`src/rtl/fifo_pkg.sv`:
```
// Shared FIFO definitions: default address width and Gray-code pointer helpers.
package fifo_pkg;

  localparam int unsigned ADDR_W_DEFAULT = 3;
  localparam int unsigned GRAY_MAX_W     = 32;

  // Callers widen to GRAY_MAX_W and truncate the result back to pointer width.
  function automatic logic [GRAY_MAX_W-1:0] bin2gray(input logic [GRAY_MAX_W-1:0] b);
    return b ^ (b >> 1);
  endfunction

  function automatic logic [GRAY_MAX_W-1:0] gray2bin(input logic [GRAY_MAX_W-1:0] g);
    logic [GRAY_MAX_W-1:0] b;
    b = '0;
    b[GRAY_MAX_W-1] = g[GRAY_MAX_W-1];
    for (int i = GRAY_MAX_W - 2; i >= 0; i--) begin
      b[i] = b[i+1] ^ g[i];
    end
    return b;
  endfunction

endpackage

```
`src/rtl/ptr_sync_2ff.sv`:
```
// Two-flop synchroniser for a Gray-coded pointer crossing into this clock domain.
module ptr_sync_2ff #(
  parameter int unsigned W = 4
) (
  input  logic         wclk,
  input  logic         wrst,
  input  logic [W-1:0] d,
  output logic [W-1:0] q
);

  logic [W-1:0] meta_q;
  logic [W-1:0] sync_q;

  always_ff @(posedge wclk) begin
    if (wrst) begin
      meta_q <= '0;
      sync_q <= '0;
    end else begin
      meta_q <= d;
      sync_q <= meta_q;
    end
  end

  assign q = sync_q;

endmodule

```
`src/rtl/fifo_write_ctrl.sv`:
```
// Write-side controller of an async FIFO: pointers, full/level flags, sticky overflow.
module fifo_write_ctrl
  import fifo_pkg::*;
#(
  parameter int unsigned ADDR_W    = ADDR_W_DEFAULT,
  parameter int unsigned AF_MARGIN = 1
) (
  input  logic              wclk,
  input  logic              wrst,
  input  logic              wr_valid,
  input  logic              ovf_clr,
  input  logic [ADDR_W:0]   g_rd_ptr_async,
  output logic              wr_ready,
  output logic              mem_we,
  output logic [ADDR_W-1:0] mem_waddr,
  output logic [ADDR_W:0]   b_wr_ptr,
  output logic [ADDR_W:0]   g_wr_ptr,
  output logic              full,
  output logic              almost_full,
  output logic [ADDR_W:0]   wr_level,
  output logic              overflow
);

  localparam int unsigned PW    = ADDR_W + 1;
  localparam int unsigned DEPTH = 1 << ADDR_W;
  // Full when the two MSBs of the Gray pointers differ and the rest match.
  localparam logic [PW-1:0] FULL_MASK = PW'(3) << (PW - 2);
  localparam logic [PW-1:0] AF_LEVEL  = PW'(DEPTH - AF_MARGIN);

  logic [PW-1:0] b_wr_ptr_q, b_wr_ptr_d;
  logic [PW-1:0] g_wr_ptr_q, g_wr_ptr_d;
  logic          ovf_q, ovf_d;
  logic [PW-1:0] g_rd_ptr_sync;
  logic [PW-1:0] b_rd_ptr_sync;
  logic          full_c;
  logic          accept_c;

  ptr_sync_2ff #(.W(PW)) u_rd_sync (
    .wclk (wclk),
    .wrst (wrst),
    .d    (g_rd_ptr_async),
    .q    (g_rd_ptr_sync)
  );

  assign full_c        = ((g_wr_ptr_q ^ g_rd_ptr_sync) == FULL_MASK);
  assign accept_c      = wr_valid & ~full_c & ~wrst;
  assign b_rd_ptr_sync = PW'(gray2bin(GRAY_MAX_W'(g_rd_ptr_sync)));

  // Next-state: advance both pointers together so the Gray copy never lags.
  always_comb begin
    b_wr_ptr_d = b_wr_ptr_q;
    g_wr_ptr_d = g_wr_ptr_q;
    ovf_d      = ovf_q;
    if (accept_c) begin
      b_wr_ptr_d = b_wr_ptr_q + PW'(1);
      g_wr_ptr_d = PW'(bin2gray(GRAY_MAX_W'(b_wr_ptr_d)));
    end
    if (wr_valid && full_c) begin
      ovf_d = 1'b1;
    end else if (ovf_clr) begin
      ovf_d = 1'b0;
    end
  end

  always_ff @(posedge wclk) begin
    if (wrst) begin
      b_wr_ptr_q <= '0;
      g_wr_ptr_q <= '0;
      ovf_q      <= 1'b0;
    end else begin
      b_wr_ptr_q <= b_wr_ptr_d;
      g_wr_ptr_q <= g_wr_ptr_d;
      ovf_q      <= ovf_d;
    end
  end

  assign mem_we      = accept_c;
  assign mem_waddr   = b_wr_ptr_q[ADDR_W-1:0];
  assign b_wr_ptr    = b_wr_ptr_q;
  assign g_wr_ptr    = g_wr_ptr_q;
  assign full        = full_c;
  assign wr_ready    = ~full_c;
  assign wr_level    = b_wr_ptr_q - b_rd_ptr_sync;
  assign almost_full = full_c | (wr_level >= AF_LEVEL);
  assign overflow    = ovf_q;

endmodule

```
`config.mk`:
```
export PLATFORM = asap7
export DESIGN_NAME = fifo_write_ctrl
export DESIGN_NICKNAME = d
export VERILOG_FILES = /design/src/rtl/fifo_pkg.sv /design/src/rtl/ptr_sync_2ff.sv /design/src/rtl/fifo_write_ctrl.sv
export SDC_FILE = /design/constraint.sdc
export NUM_CORES = 1
export LEC_CHECK = 0
export BUFFER_PORTS_ARGS = -buffer_cell BUFx4_ASAP7_75t_R
export CAP_MARGIN = 30
export CORE_MARGIN = 1.2
export CORE_UTILIZATION = 53
export CORNER = TC
export DETAILED_ROUTE_END_ITERATION = 10
export PLACE_DENSITY_LB_ADDON = 0.15
export RECOVER_POWER = 100
export SETUP_SLACK_MARGIN = 30.0
export SLEW_MARGIN = 25
export SYNTH_ARGS = -nofsm -noshare
export SYNTH_HDL_FRONTEND = slang
export SYNTH_HIERARCHICAL = 1
export SYNTH_MINIMUM_KEEP_SIZE = 0
export SYNTH_SLANG_ARGS = --single-unit
export TNS_END_PERCENT = 5
```
`constraint.sdc`:
```
# times in ps, capacitances in fF
create_clock -name wclk -period 460 [get_ports wclk]
set_input_delay 69 -clock wclk [delete_from_list [all_inputs] [get_ports wclk]]
set_output_delay 69 -clock wclk [all_outputs]
set_load 2 [all_outputs]
```
---- Word-level counts from Yosys, hierarchy flattened ----
Cells that the tools add are included.
word-level totals
  flip-flop bits (word level) ............. 17
  input port bits ......................... 8
  logic and storage cells ................. 23
operators by class
  add/subtract/negate cells ............... 2
  $lt $le $gt $ge ......................... 1
  equal/unequal tests ..................... 1
  muxes and demuxes ....................... 2
  bitwise operators ....................... 10
  reductions and logical operators ........ 2
operators by type and width
  cell                 number
  $add 4x1->4 const B  1
  $eq 4x4->1 const B   1
  $ge 4x3->1 const B   1
  $sub 4x4->4          1
  $xor 4x3->4          1
  $xor 4x4->4          1
  $xor 1x1->1          3
  $and 1x1->1          2
  $mux 1               2
  $not 1->1            2
  $reduce_bool 2->1    1
  $logic_and 1x1->1    1
  $or 1x1->1           1

---- Longest topological paths before layout ----
Gate-level depths: netlist of the first run.
  depth after elaboration ................. 6
  depth in mapped cells ................... 10

---- Modules after synthesis ----
Netlist of the first run, hierarchy kept.
modules (own cells, without submodules)
  module           instances  cells each  area an instance (um^2)  sequential area each (um^2)
  fifo_write_ctrl  1          79          10.279                   2.333
  ptr_sync_2ff     1          21          3.528                    2.333

---- Worst setup path after synthesis of the first run ----
OpenSTA, ideal clock, no wires.
  kind .................................... register to output
  from .................................... register u_rd_sync.sync_q[3], in the netlist u_rd_sync/q[3]
  to ...................................... output almost_full
  arrival ................................. 330.0 ps
  setup slack ............................. 61.0 ps
  stages on the path, launching flop included .. 9
  cell sequence ........................... DFFHQNx1 > INVx1 > XOR2x2 > XOR2x2 > XOR2x2 > AND2x2 > FAx1 > OAI21x1 > OAI21x1
on the way
  longest elaborated chain between the ends .. 6
  elaborated cells between the ends (all ways) .. 8
RTL lines
  element                      RTL line               text
  start, declared              ptr_sync_2ff.sv:12     logic [W-1:0] sync_q;
  start signal, assigned       ptr_sync_2ff.sv:20     sync_q <= meta_q;
  $xor 1x1->1 * (2 in series)  fifo_pkg.sv:17         b[i] = b[i+1] ^ g[i];
  $xor 1x1->1                  fifo_pkg.sv:17
  $sub 4x4->4 *                fifo_write_ctrl.sv:83  assign wr_level = b_wr_ptr_q - b_rd_ptr_sync;
  net wr_level[1]              fifo_write_ctrl.sv:20  output logic [ADDR_W:0] wr_level,
  $ge 4x3->1 *                 fifo_write_ctrl.sv:84  assign almost_full = full_c | (wr_level >= AF_LEVEL);
  $or 1x1->1 *                 fifo_write_ctrl.sv:84
  end, declared                fifo_write_ctrl.sv:19  output logic almost_full,
The timed path passes the listed nets; every way through them passes the cells marked *.

---- Worst setup path after layout of the first run ----
  from .................................... register u_rd_sync.sync_q[2], in the netlist u_rd_sync/q[2]
  to ...................................... output almost_full
on the way
  longest elaborated chain between the ends .. 6
  elaborated cells between the ends (all ways) .. 8
RTL lines
  element                    RTL line
  $xor 1x1->1 (3 in series)  fifo_pkg.sv:17
  $sub 4x4->4                fifo_write_ctrl.sv:83
  $ge 4x3->1                 fifo_write_ctrl.sv:84
  $or 1x1->1 *               fifo_write_ctrl.sv:84
Mark *: on every way between the ends. The rest lies on a longest branch, timed or not.

==> qor.csv, run 1 <==
metric;value;unit
outcome;complete, no violations;
final setup violating endpoints;0;
xor/xnor share of the synthesized area;0.2144;
clk slew on worst S/H paths;28;ps
Initial Util;0.5657;
Layout Utilization;0.7264;
vias post-DR;873;
dpl cell area;17.10;um^2
share of cells above drive strength 1;0.5231;
synthesized area;13.81;um^2
drt drc;0;
Num Clock Sinks;16;
fin crit share;0.9487;
syn nets;109;
dominant synthesized flop cell;DFFHQNx1;
Simple-Gate Fraction of Synth Area;0.2133;
number of CTS-inserted buffers;3;
PwrDens;6208;mW/mm^2
ys async rst share;0;
number of DRC markers in iteration 0;4;
post-route minimum period;436.4;ps
Worst-Skew Late Latency;44;ps
main combinational cell family by area after synthesis;XOR/XNOR gates;
Yosys reg bits;16;
drt pass-1 iters;2;
critical path startpoint category;register;
worst setup margin;23.62;ps
synth warn;33;
vias in the first global route;904;
CP Class;register to output port;
# rows;18;
Hold WC Path Type;input pin to register;
Root Buffer;BUFx2;
gr usage total;0.05212;
total gr overflow;0;
Worst-Margin Slew;75.51;ps
I/O Pins;28;
CP Data Arrival Time;367;ps
post-synthesis compound-gate area fraction;0.1183;
worst-case clock skew;3.208;ps
CP Data Required Time;391;ps
Pleak;16.32;nW
Die H;7.504;um
die area;56.31;um^2
hpwl dp;190.3;um
port bufs;27;
post-route setup TNS;0;ps
diode count;0;
largest net degree at the start of global routing;10;
Hold Vio Cnt, Final;0;
RSZ-0062 raised after global routing;true;
Seq/Total Area, Yosys;0.3379;
crit path max fanout;3;
placed insts;157;
relative slew slack;0.7640;
RePlAce Congestion;0.4511;
CTS tree;done;
syn_area_per_cell;0.1381;um^2
antenna-violating nets left;0;
non-filler cells in the finished layout;166;
Final Power;0.1101;mW
type of destination of the critical path;output port;
Max Slew Vio Count;0;
clk buf depth;2;
hold slack;44.61;ps
final net count;140;
routed wire length;229;um
Adder-Cell Fraction of Synth Area;0.02429;
Distinct cells, synth;30;
design area;17.73;um^2
htree depth;1;
core area;24.41;um^2
Vias/cell;5.259;
area grow syn2layout;28.41;%
CTS hold repair buffers;0;
first-pass GRT wire length;377;um
Synth Instances;100;
fmax;2292;MHz
Fillers;147;
Wirelength per Cell;1.380;um
Die Span X;7.504;um
MaxCap Viol Count;0;
Post-Place Worst Slack;36.01;ps
VDD IR max;3.314;mV
## sequential cells by signal, summed over array words and instances, names as in the netlist
register,cells
overflow,1
b_wr_ptr,4
u_rd_sync/meta_q,4
u_rd_sync/q,4
g_wr_ptr,3
## layout by cell type (no fill, tap or decap), drive strengths merged
| cell type | synthesis | layout |
|---|---|---|
| AND2 | 9 | 9 |
| AND3 | 5 | 5 |
| AO21 | 4 | 4 |
| AO22 | 1 | 1 |
| AO31 | 1 | 1 |
| AOI21 | 1 | 1 |
| BUF | 6 | 36 |
| DFFHQN | 16 | 16 |
| FA | 1 | 1 |
| INV | 16 | 16 |
| MAJ | 1 | 1 |
| NAND2 | 2 | 2 |
| NOR2 | 7 | 7 |
| NOR3 | 2 | 2 |
| OA21 | 1 | 1 |
| OA211 | 3 | 3 |
| OAI21 | 3 | 3 |
| OR2 | 1 | 1 |
| OR4 | 1 | 1 |
| OR5 | 1 | 1 |
| XNOR2 | 11 | 11 |
| XOR2 | 7 | 7 |
## logic make-up (layout without fill, tap and decap cells)
| logic type | Yosys count | in the layout |
|---|---|---|
| buffers and inverters | 22 | 52 |
| adder cells (fa/ha/maj) | 2 | 2 |
| AND/OR/NAND/NOR | 28 | 28 |
| flip-flops | 16 | 16 |
| AO/OA/AOI/OAI | 14 | 14 |
| XOR/XNOR | 18 | 18 |
## layout make-up
class                      count  area (um^2)  share of cell area
multi-input combinational     62        7.800              0.4400
sequential                    16        4.666              0.2632
timing repair buffer          32        3.135              0.1768
tap                           36        1.050             0.05921
inverter                      16       0.7436             0.04194
clock buffer                   4       0.3353             0.01891
## where the power goes
group          internal, mW  total [mW]  switching, mW
sequential           0.0432      0.0455        0.00228
combinational        0.0242      0.0411         0.0169
clock                0.0107      0.0235         0.0129
## repair_timing
item	in CTS	in global routing
endpoints found under the setup margin	3	2
endpoints found under the hold margin	0	0
setup buffers	5	0
cloned	0	0
resized for setup	5	0
pin swaps	7	6
## cells in the mapped netlist (2+ instances only)
master / instances / area [um^2]
INVx1: 14 / 0.6124
AND2x2: 5 / 0.4374
NOR2x1: 7 / 0.6124
AND3x1: 4 / 0.3499
XNOR2x2: 7 / 1.123
AO21x1: 4 / 0.3499
OAI21x1: 3 / 0.3499
XOR2x2: 6 / 0.9623
XNOR2x1: 4 / 0.6998
AND2x4: 4 / 0.5832
BUFx2: 5 / 0.3645
NOR3x1: 2 / 0.3208
OA211x2: 3 / 0.3499
DFFHQNx1: 16 / 4.666
## critical path, stage by stage, from the launching register on
cell and delay [ps]:
DFFHQNx1 56, INVx2 13, XOR2x2 30, XOR2x2 36, XOR2x2 27, AND2x2 21, FAx1 25, XNOR2x2 46
AND3x1 20, OAI21x1 14, OAI21x1 14, BUFx4f 20
## metal layers
metal / global-route usage / wire length [um] / up-vias
M1: - / - / 360
M2: 0.09484 / 79 / 439
M3: 0.1063 / 114 / 56
M4: 0.02607 / 19 / 18
M5: 0.02747 / 16 / 0
M6: 0 / 0 / 0
M7: 0 / 0 / -
## final timing paths
kind	startpoint	end	slack (ps)	depth (start not counted)
hold / removal	wrst	b_wr_ptr[3]	45	2
hold reg to reg	u_rd_sync/meta_q[2]	u_rd_sync/q[2]	46	1
setup / recovery	u_rd_sync/q[2]	almost_full	24	11
setup reg to reg	u_rd_sync/q[3]	b_wr_ptr[0]	168	7
No activity file was read; power rests on OpenSTA's default activity.
==> inputs of run 2 (changes only) <==
ABC_AREA = 1   (was unset)
CORE_UTILIZATION = 54   (was 53)
==> run 2 against run 1 <==
- global-route usage grew 0.20 points
- register-to-register slack improved by 3 ps
- cell count is 16% higher
- largest cell class unchanged
==> qor.csv, run 2 <==
metric;value;unit;change
outcome;complete, no violations;;
Max Slew Vio Count;0;;unchanged
drt pass-1 iters;2;;unchanged
Internal;0.07832;mW;+0.39%
Num Clock Sinks;16;;unchanged
RSZ-0062 raised after global routing;true;;
Worst-Margin Slew;94.41;ps;+18.89 ps
Final Power;0.1152;mW;+4.7%
critical path startpoint category;register;;
# rows;19;;+1
hpwl dp;211.9;um;+11%
number of DRC markers in iteration 0;6;;+2
Worst Path Buf+Inv;3;;+1
clk buf depth;2;;unchanged
total gr overflow;0;;unchanged
Root Buffer;BUFx2;;
sw frac;0.3202;;+0.02922
CP Data Arrival Time;368;ps;about the same
gr usage total;0.05416;;+0.002033
design area;19.73;um^2;+11%
crit path cell chain;INVx1 > XOR2x2 > XOR2x2 > NAND2x1 > AOI21x1 > FAx1 > BUFx3 > AND2x4 > AOI21x1 > OAI21x1 > BUFx4f;;
post-route minimum period;436.9;ps;+0.5388 ps
final setup violating endpoints;0;;unchanged
PwrDens;5842;mW/mm^2;-5.9%
antenna-violating nets left;0;;unchanged
CTS tree;done;;
Synth Instances;122;;+22%
Seq pwr share;0.396;;-0.017
P_sw;0.03691;mW;+15%
slowest CP cell;DFFHQNx1;;
Post-Place Worst Slack;37.92;ps;+1.913 ps
vias post-DR;1052;;+21%
Initial Util;0.5762;;+0.01055
ys async rst share;0;;unchanged
port bufs;27;;unchanged
non-filler cells in the finished layout;193;;+16%
post-synth top area cell;DFFHQNx1;;
Vias/cell;5.451;;+3.6%
fin crit share;0.9498;;+0.001171
CP top delay family;XOR/XNOR gates;;
number of CTS-inserted buffers;3;;unchanged
post-route setup TNS;0;ps;unchanged
Die Span X;7.782;um;+3.7%
largest net degree at the start of global routing;12;;+2
combinational share of power;0.399;;+0.026
drt drc;0;;unchanged
most frequent cells in the layout;BUFx4 (25), INVx1 (19), DFFHQNx1 (16);;
MaxCap Viol Count;0;;unchanged
core area;27.15;um^2;+11%
Layout Utilization;0.7266;;about the same
dpl cell area;18.72;um^2;+9.5%
VDD IR max;3.489;mV;+5.3%
htree depth;1;;unchanged
Wirelength per Cell;1.358;um;-1.6%
dominant synthesized flop cell;DFFHQNx1;;
routed wire length;262;um;+14%
syn_area_per_cell;0.1282;um^2;-7.1%
vias in the first global route;1008;;+12%
CP Class;register to output port;;
Distinct cells, synth;24;;-20%
Die H;7.782;um;+3.7%
type of destination of the critical path;output port;;
synth warn;33;;unchanged
placed insts;179;;+14%
diode count;0;;unchanged
Hold WC Path Type;input pin to register;;
Yosys reg bits;16;;unchanged
first-pass GRT wire length;417;um;+11%
worst-case clock skew;3.337;ps;+0.1288 ps
most numerous cell in the Yosys netlist;INVx1;;
synthesized area;15.64;um^2;+13%
share of cells above drive strength 1;0.4452;;-0.07792
worst setup margin;23.08;ps;-0.5388 ps
area grow syn2layout;26.10;%;
crit path max fanout;5;;+2
I/O Pins;28;;unchanged
syn nets;131;;+20%
CP Data Required Time;391;ps;about the same
proportion of netlist area held by the largest area contributor;0.2982;;-0.03968
Pleak;18.00;nW;+10%
Synth area leaders;DFFHQNx1 (30%), XOR2x2 (10%), NOR2x2 (7.5%);;
top post-synthesis cells by count;INVx1 (21), DFFHQNx1 (16), NOR2x1 (13);;
hold slack;47.67;ps;+3.064 ps
most common cell after layout, fill and taps aside;BUFx4;;
Hold Vio Cnt, Final;0;;unchanged
relative slew slack;0.7050;;-0.05903
final net count;165;;+18%
RePlAce Congestion;0.4641;;+2.9%
Worst-Skew Late Latency;44;ps;about the same
clk slew on worst S/H paths;28;ps;about the same
Seq/Total Area, Yosys;0.2982;;-0.03968
Clk pwr share;0.205;;-0.009
slowest stage delay, CP;54;ps;-3 ps
fmax;2289;MHz;-0.12%
die area;60.56;um^2;+7.5%
==> run 2: changes by cell type after synthesis, moves of 6 or more <==
| cell | previous run | this run |
|---|---|---|
| NOR2x2 | 0 | 8 |
| INVx1 | 14 | 21 |
| NAND2x1 | 1 | 8 |
| OAI21x1 | 3 | 10 |
| AOI21x1 | 1 | 7 |
| NOR2x1 | 7 | 13 |
==> run 2: worst register-to-register path, delay by kind of cell, from the launching register on <==
family / cells / stage delay [ps]
simple gates: 3 / 107
buf+inv: 3 / 61
flops: 1 / 52
xor+xnor: 1 / 40
compound gates: 1 / 15
==> run 2: cells by family (layout without fill, tap and decap cells) <==
group                      after synthesis  count (layout)  share of synthesized area
xor gates and xnor gates                13              13                     0.1333
buffers and inverters                   30              63                     0.1128
and+or+nand+nor                         40              40                     0.2787
AOI/OAI and AO/OA                       22              22                     0.1640
adders and majority gates                1               1                    0.01305
DFF                                     16              16                     0.2982
==> run 2: what timing repair did <==
action                                  in CTS  in global routing
endpoints found under the hold margin        0                  0
endpoints found under the setup margin       2                  1
pin swaps                                    5                  3
hold buffers                                 0                  0
setup buffers                                6                  4
resized for setup                            5                  0
==> run 2: routing by layer <==
metal	routed length [um]	vias to the layer above	track usage	share of wire
M1	-	432	-	-
M2	89	541	0.1046	0.34
M3	136	63	0.1168	0.52
M4	23	16	0.02153	0.088
M5	12	0	0.01994	0.046
M6	0	0	0	0
M7	0	-	0	0
==> run 2: power by group through the flow <==
stage | clock, mW | combinational [mW] | sequential, mW
3_5_place_dp | 0 | 0.0428 | 0.0473
2_1_floorplan | 0 | 0.0324 | 0.0460
3_3_place_gp | 0 | 0.0423 | 0.0473
5_1_grt | 0.0256 | 0.0483 | 0.0458
4_1_cts | 0.0238 | 0.0457 | 0.0457
6_report | 0.0236 | 0.0460 | 0.0456
==> run 2: worst paths after layout <==
check / startpoint / end / slack [ps] / cells past startpoint
worst max-delay path: u_rd_sync/q[3] / almost_full / 23 / 11
worst min-delay path: g_rd_ptr_async[2] / u_rd_sync/meta_q[2] / 48 / 3
worst max register to register: u_rd_sync/q[3] / b_wr_ptr[2] / 172 / 8
worst min register to register: u_rd_sync/meta_q[3] / u_rd_sync/q[3] / 54 / 1
==> run 2: layout make-up <==
| type | count | area, um^2 |
|---|---|---|
| clock buffers | 4 | 0.3353 |
| inverters | 22 | 1.006 |
| flip-flops and latches | 16 | 4.666 |
| well taps | 38 | 1.108 |
| multi-input cells | 76 | 9.025 |
| repair buffers | 37 | 3.587 |
| fillers | 144 | 7.421 |
==> inputs of run 3 (changes only) <==
CORE_ASPECT_RATIO = 0.9   (was unset)
PLACE_DENSITY = 0.83   (was unset)
PLACE_DENSITY_LB_ADDON = unset   (was 0.15)
==> run 3 against run 2 <==
- core utilization is 1.7 points lower
- flip-flop and latch count stayed put
- sequential share of layout area is 0.45 points higher
- setup slack worse by 0.21 ps
- count of clock-buffer cells in the layout stayed put
- clock power hardly changed
- hold slack better by 0.27 ps
- critical endpoint unchanged
- highest routed layer unchanged
==> qor.csv, run 3 (synthesized netlist as in run 2, its figures left out) <==
metric;value;unit;change
hold slack;47.94;ps;+0.2719 ps
VDD IR max;2.834;mV;-19%
r2r worst-path depth;8;;unchanged
drt drc;0;;unchanged
Hold Crit Start;g_rd_ptr_async[2];;
I/O Pins;28;;unchanged
worst setup margin;22.87;ps;-0.2092 ps
first-pass GRT wire length;434;um;+4.1%
Vias/cell;5.285;;-3.0%
CP Data Required Time;391;ps;about the same
non-filler cells in the finished layout;186;;-3.6%
Post-Place Worst Slack;42.57;ps;+4.650 ps
placed insts;177;;-1.1%
Root Buffer;BUFx2;;
uppermost layer routed;M5;;
vias post-DR;983;;-6.6%
Worst-Margin Slew;97.31;ps;+2.907 ps
Initial Util;0.5732;;-0.003082
die area;60.60;um^2;about the same
Hold WC Path Type;input pin to register;;
post-route setup TNS;0;ps;unchanged
Reg-to-Reg Start;u_rd_sync/q[2];;
gr usage total;0.05380;;-0.0003528
fmax;2288;MHz;about the same
share of cells above drive strength 1;0.4333;;-0.01183
Worst-Skew Late Latency;44;ps;about the same
worst-case clock skew;3.646;ps;+0.3086 ps
crit path max fanout;4;;-1
antenna-violating nets left;0;;unchanged
port bufs;27;;unchanged
Multi-input gate area;9.156;um^2;+1.5%
diode count;0;;unchanged
RePlAce Congestion;0.4680;;+0.84%
Max Slew Vio Count;0;;unchanged
clk slew on worst S/H paths;28;ps;about the same
number of CTS-inserted buffers;3;;unchanged
number of DRC markers in iteration 0;10;;+4
vias in the first global route;1013;;+0.50%
core area;27.29;um^2;+0.54%
final net count;160;;-3.0%
htree depth;1;;unchanged
hold depth;3;;unchanged
RR Endpoint;b_wr_ptr[2];;
WL M4;20;um;-13%
CTS hold repair buffers;0;;unchanged
critical path startpoint category;register;;
most common cell after layout, fill and taps aside;BUFx4;;
Fillers;159;;+10%
Pleak;17.44;nW;-3.1%
CTS tree;done;;
routed wire length;248;um;-5.3%
R2R setup slack;190;ps;+19 ps
Num Clock Sinks;16;;unchanged
hpwl dp;212.1;um;about the same
wire length on M3;124;um;-8.8%
clk buf depth;2;;unchanged
drt pass-1 iters;2;;unchanged
Die H;7.506;um;-3.5%
total gr overflow;0;;unchanged
Die Span X;8.073;um;+3.7%
relative slew slack;0.6959;;-0.009085
fin crit share;0.9503;;about the same
largest net degree at the start of global routing;12;;unchanged
hold endpoint;u_rd_sync/meta_q[2];;
# rows;18;;-1
Wirelength per Cell;1.333;um;-1.8%
Hold Vio Cnt, Final;0;;unchanged
wl on M2;94;um;+5.6%
register area;4.666;um^2;unchanged
MaxCap Viol Count;0;;unchanged
most frequent cells in the layout;BUFx4 (25), INVx1 (19), DFFHQNx1 (16);;
final setup violating endpoints;0;;unchanged
CP Class;register to output port;;
area grow syn2layout;23.77;%;
outcome;complete, no violations;;
CP Data Arrival Time;368;ps;about the same
RSZ-0062 raised after global routing;true;;
PwrDens;5807;mW/mm^2;-0.61%
type of destination of the critical path;output port;;
post-route minimum period;437.1;ps;+0.2092 ps
run 3: what timing repair did:
action                     in CTS  in global routing
cloned                          0                  0
pin swaps                       6                  1
setup endpoints to repair       1                  1
setup buffers                   5                  0
gates resized for setup         5                  0
run 3: final cells by class:
type,count,area share
inverters,22,0.05196
well taps,36,0.05422
clock buffers,4,0.01732
repair buffers,32,0.1627
flip-flops and latches,16,0.2410
multi-input cells,76,0.4729
run 3: worst max-delay path: stages (launching register included):
cell and delay, ps:
DFFHQNx1 52, INVx1 19, XOR2x2 35, XOR2x2 39, NAND2x1 11, AOI21x1 21
FAx1 66, AND2x4 32, AOI21x1 14, OAI21x1 14, BUFx4f 20
run 3: worst max-delay path by stage:
stage	from	end	slack, ps	cells after the start
after floorplan	u_rd_sync/q[2]	almost_full	61	9
after global placement	u_rd_sync/q[1]	almost_full	54	10
after detailed placement	u_rd_sync/q[1]	almost_full	43	10
after CTS	u_rd_sync/q[2]	almost_full	21	10
after global routing	u_rd_sync/q[2]	almost_full	6	10
final	u_rd_sync/q[2]	almost_full	23	10
run 3: per-stage QoR:
step	power, mW	instance area (um^2)	util
2_1_floorplan	0.07846	15.64	-
3_3_place_gp	0.08948	18.66	0.6838
3_5_place_dp	0.09002	18.66	0.6838
4_1_cts	0.1136	19.51	0.7147
5_1_grt	0.1162	19.36	0.7094
6_report	0.1124	19.36	0.7094
run 3: metal layers:
layer  GRT usage  vias to the layer above
M6             0                        0
M7             0                        -
M1             -                      420
M5       0.01856                        0
M2        0.1078                      501
M4       0.02472                       17
M3        0.1103                       45
run 3: power by group:
| group | switching, mW | internal (mW) | leakage (nW) | total, mW |
|---|---|---|---|---|
| sequential | 0.00257 | 0.0431 | 3.59 | 0.0457 |
| clock | 0.0126 | 0.0107 | 0.341 | 0.0233 |
| combinational | 0.0210 | 0.0225 | 13.5 | 0.0435 |
| total | 0.0361 | 0.0763 | 17.4 | 0.112 |
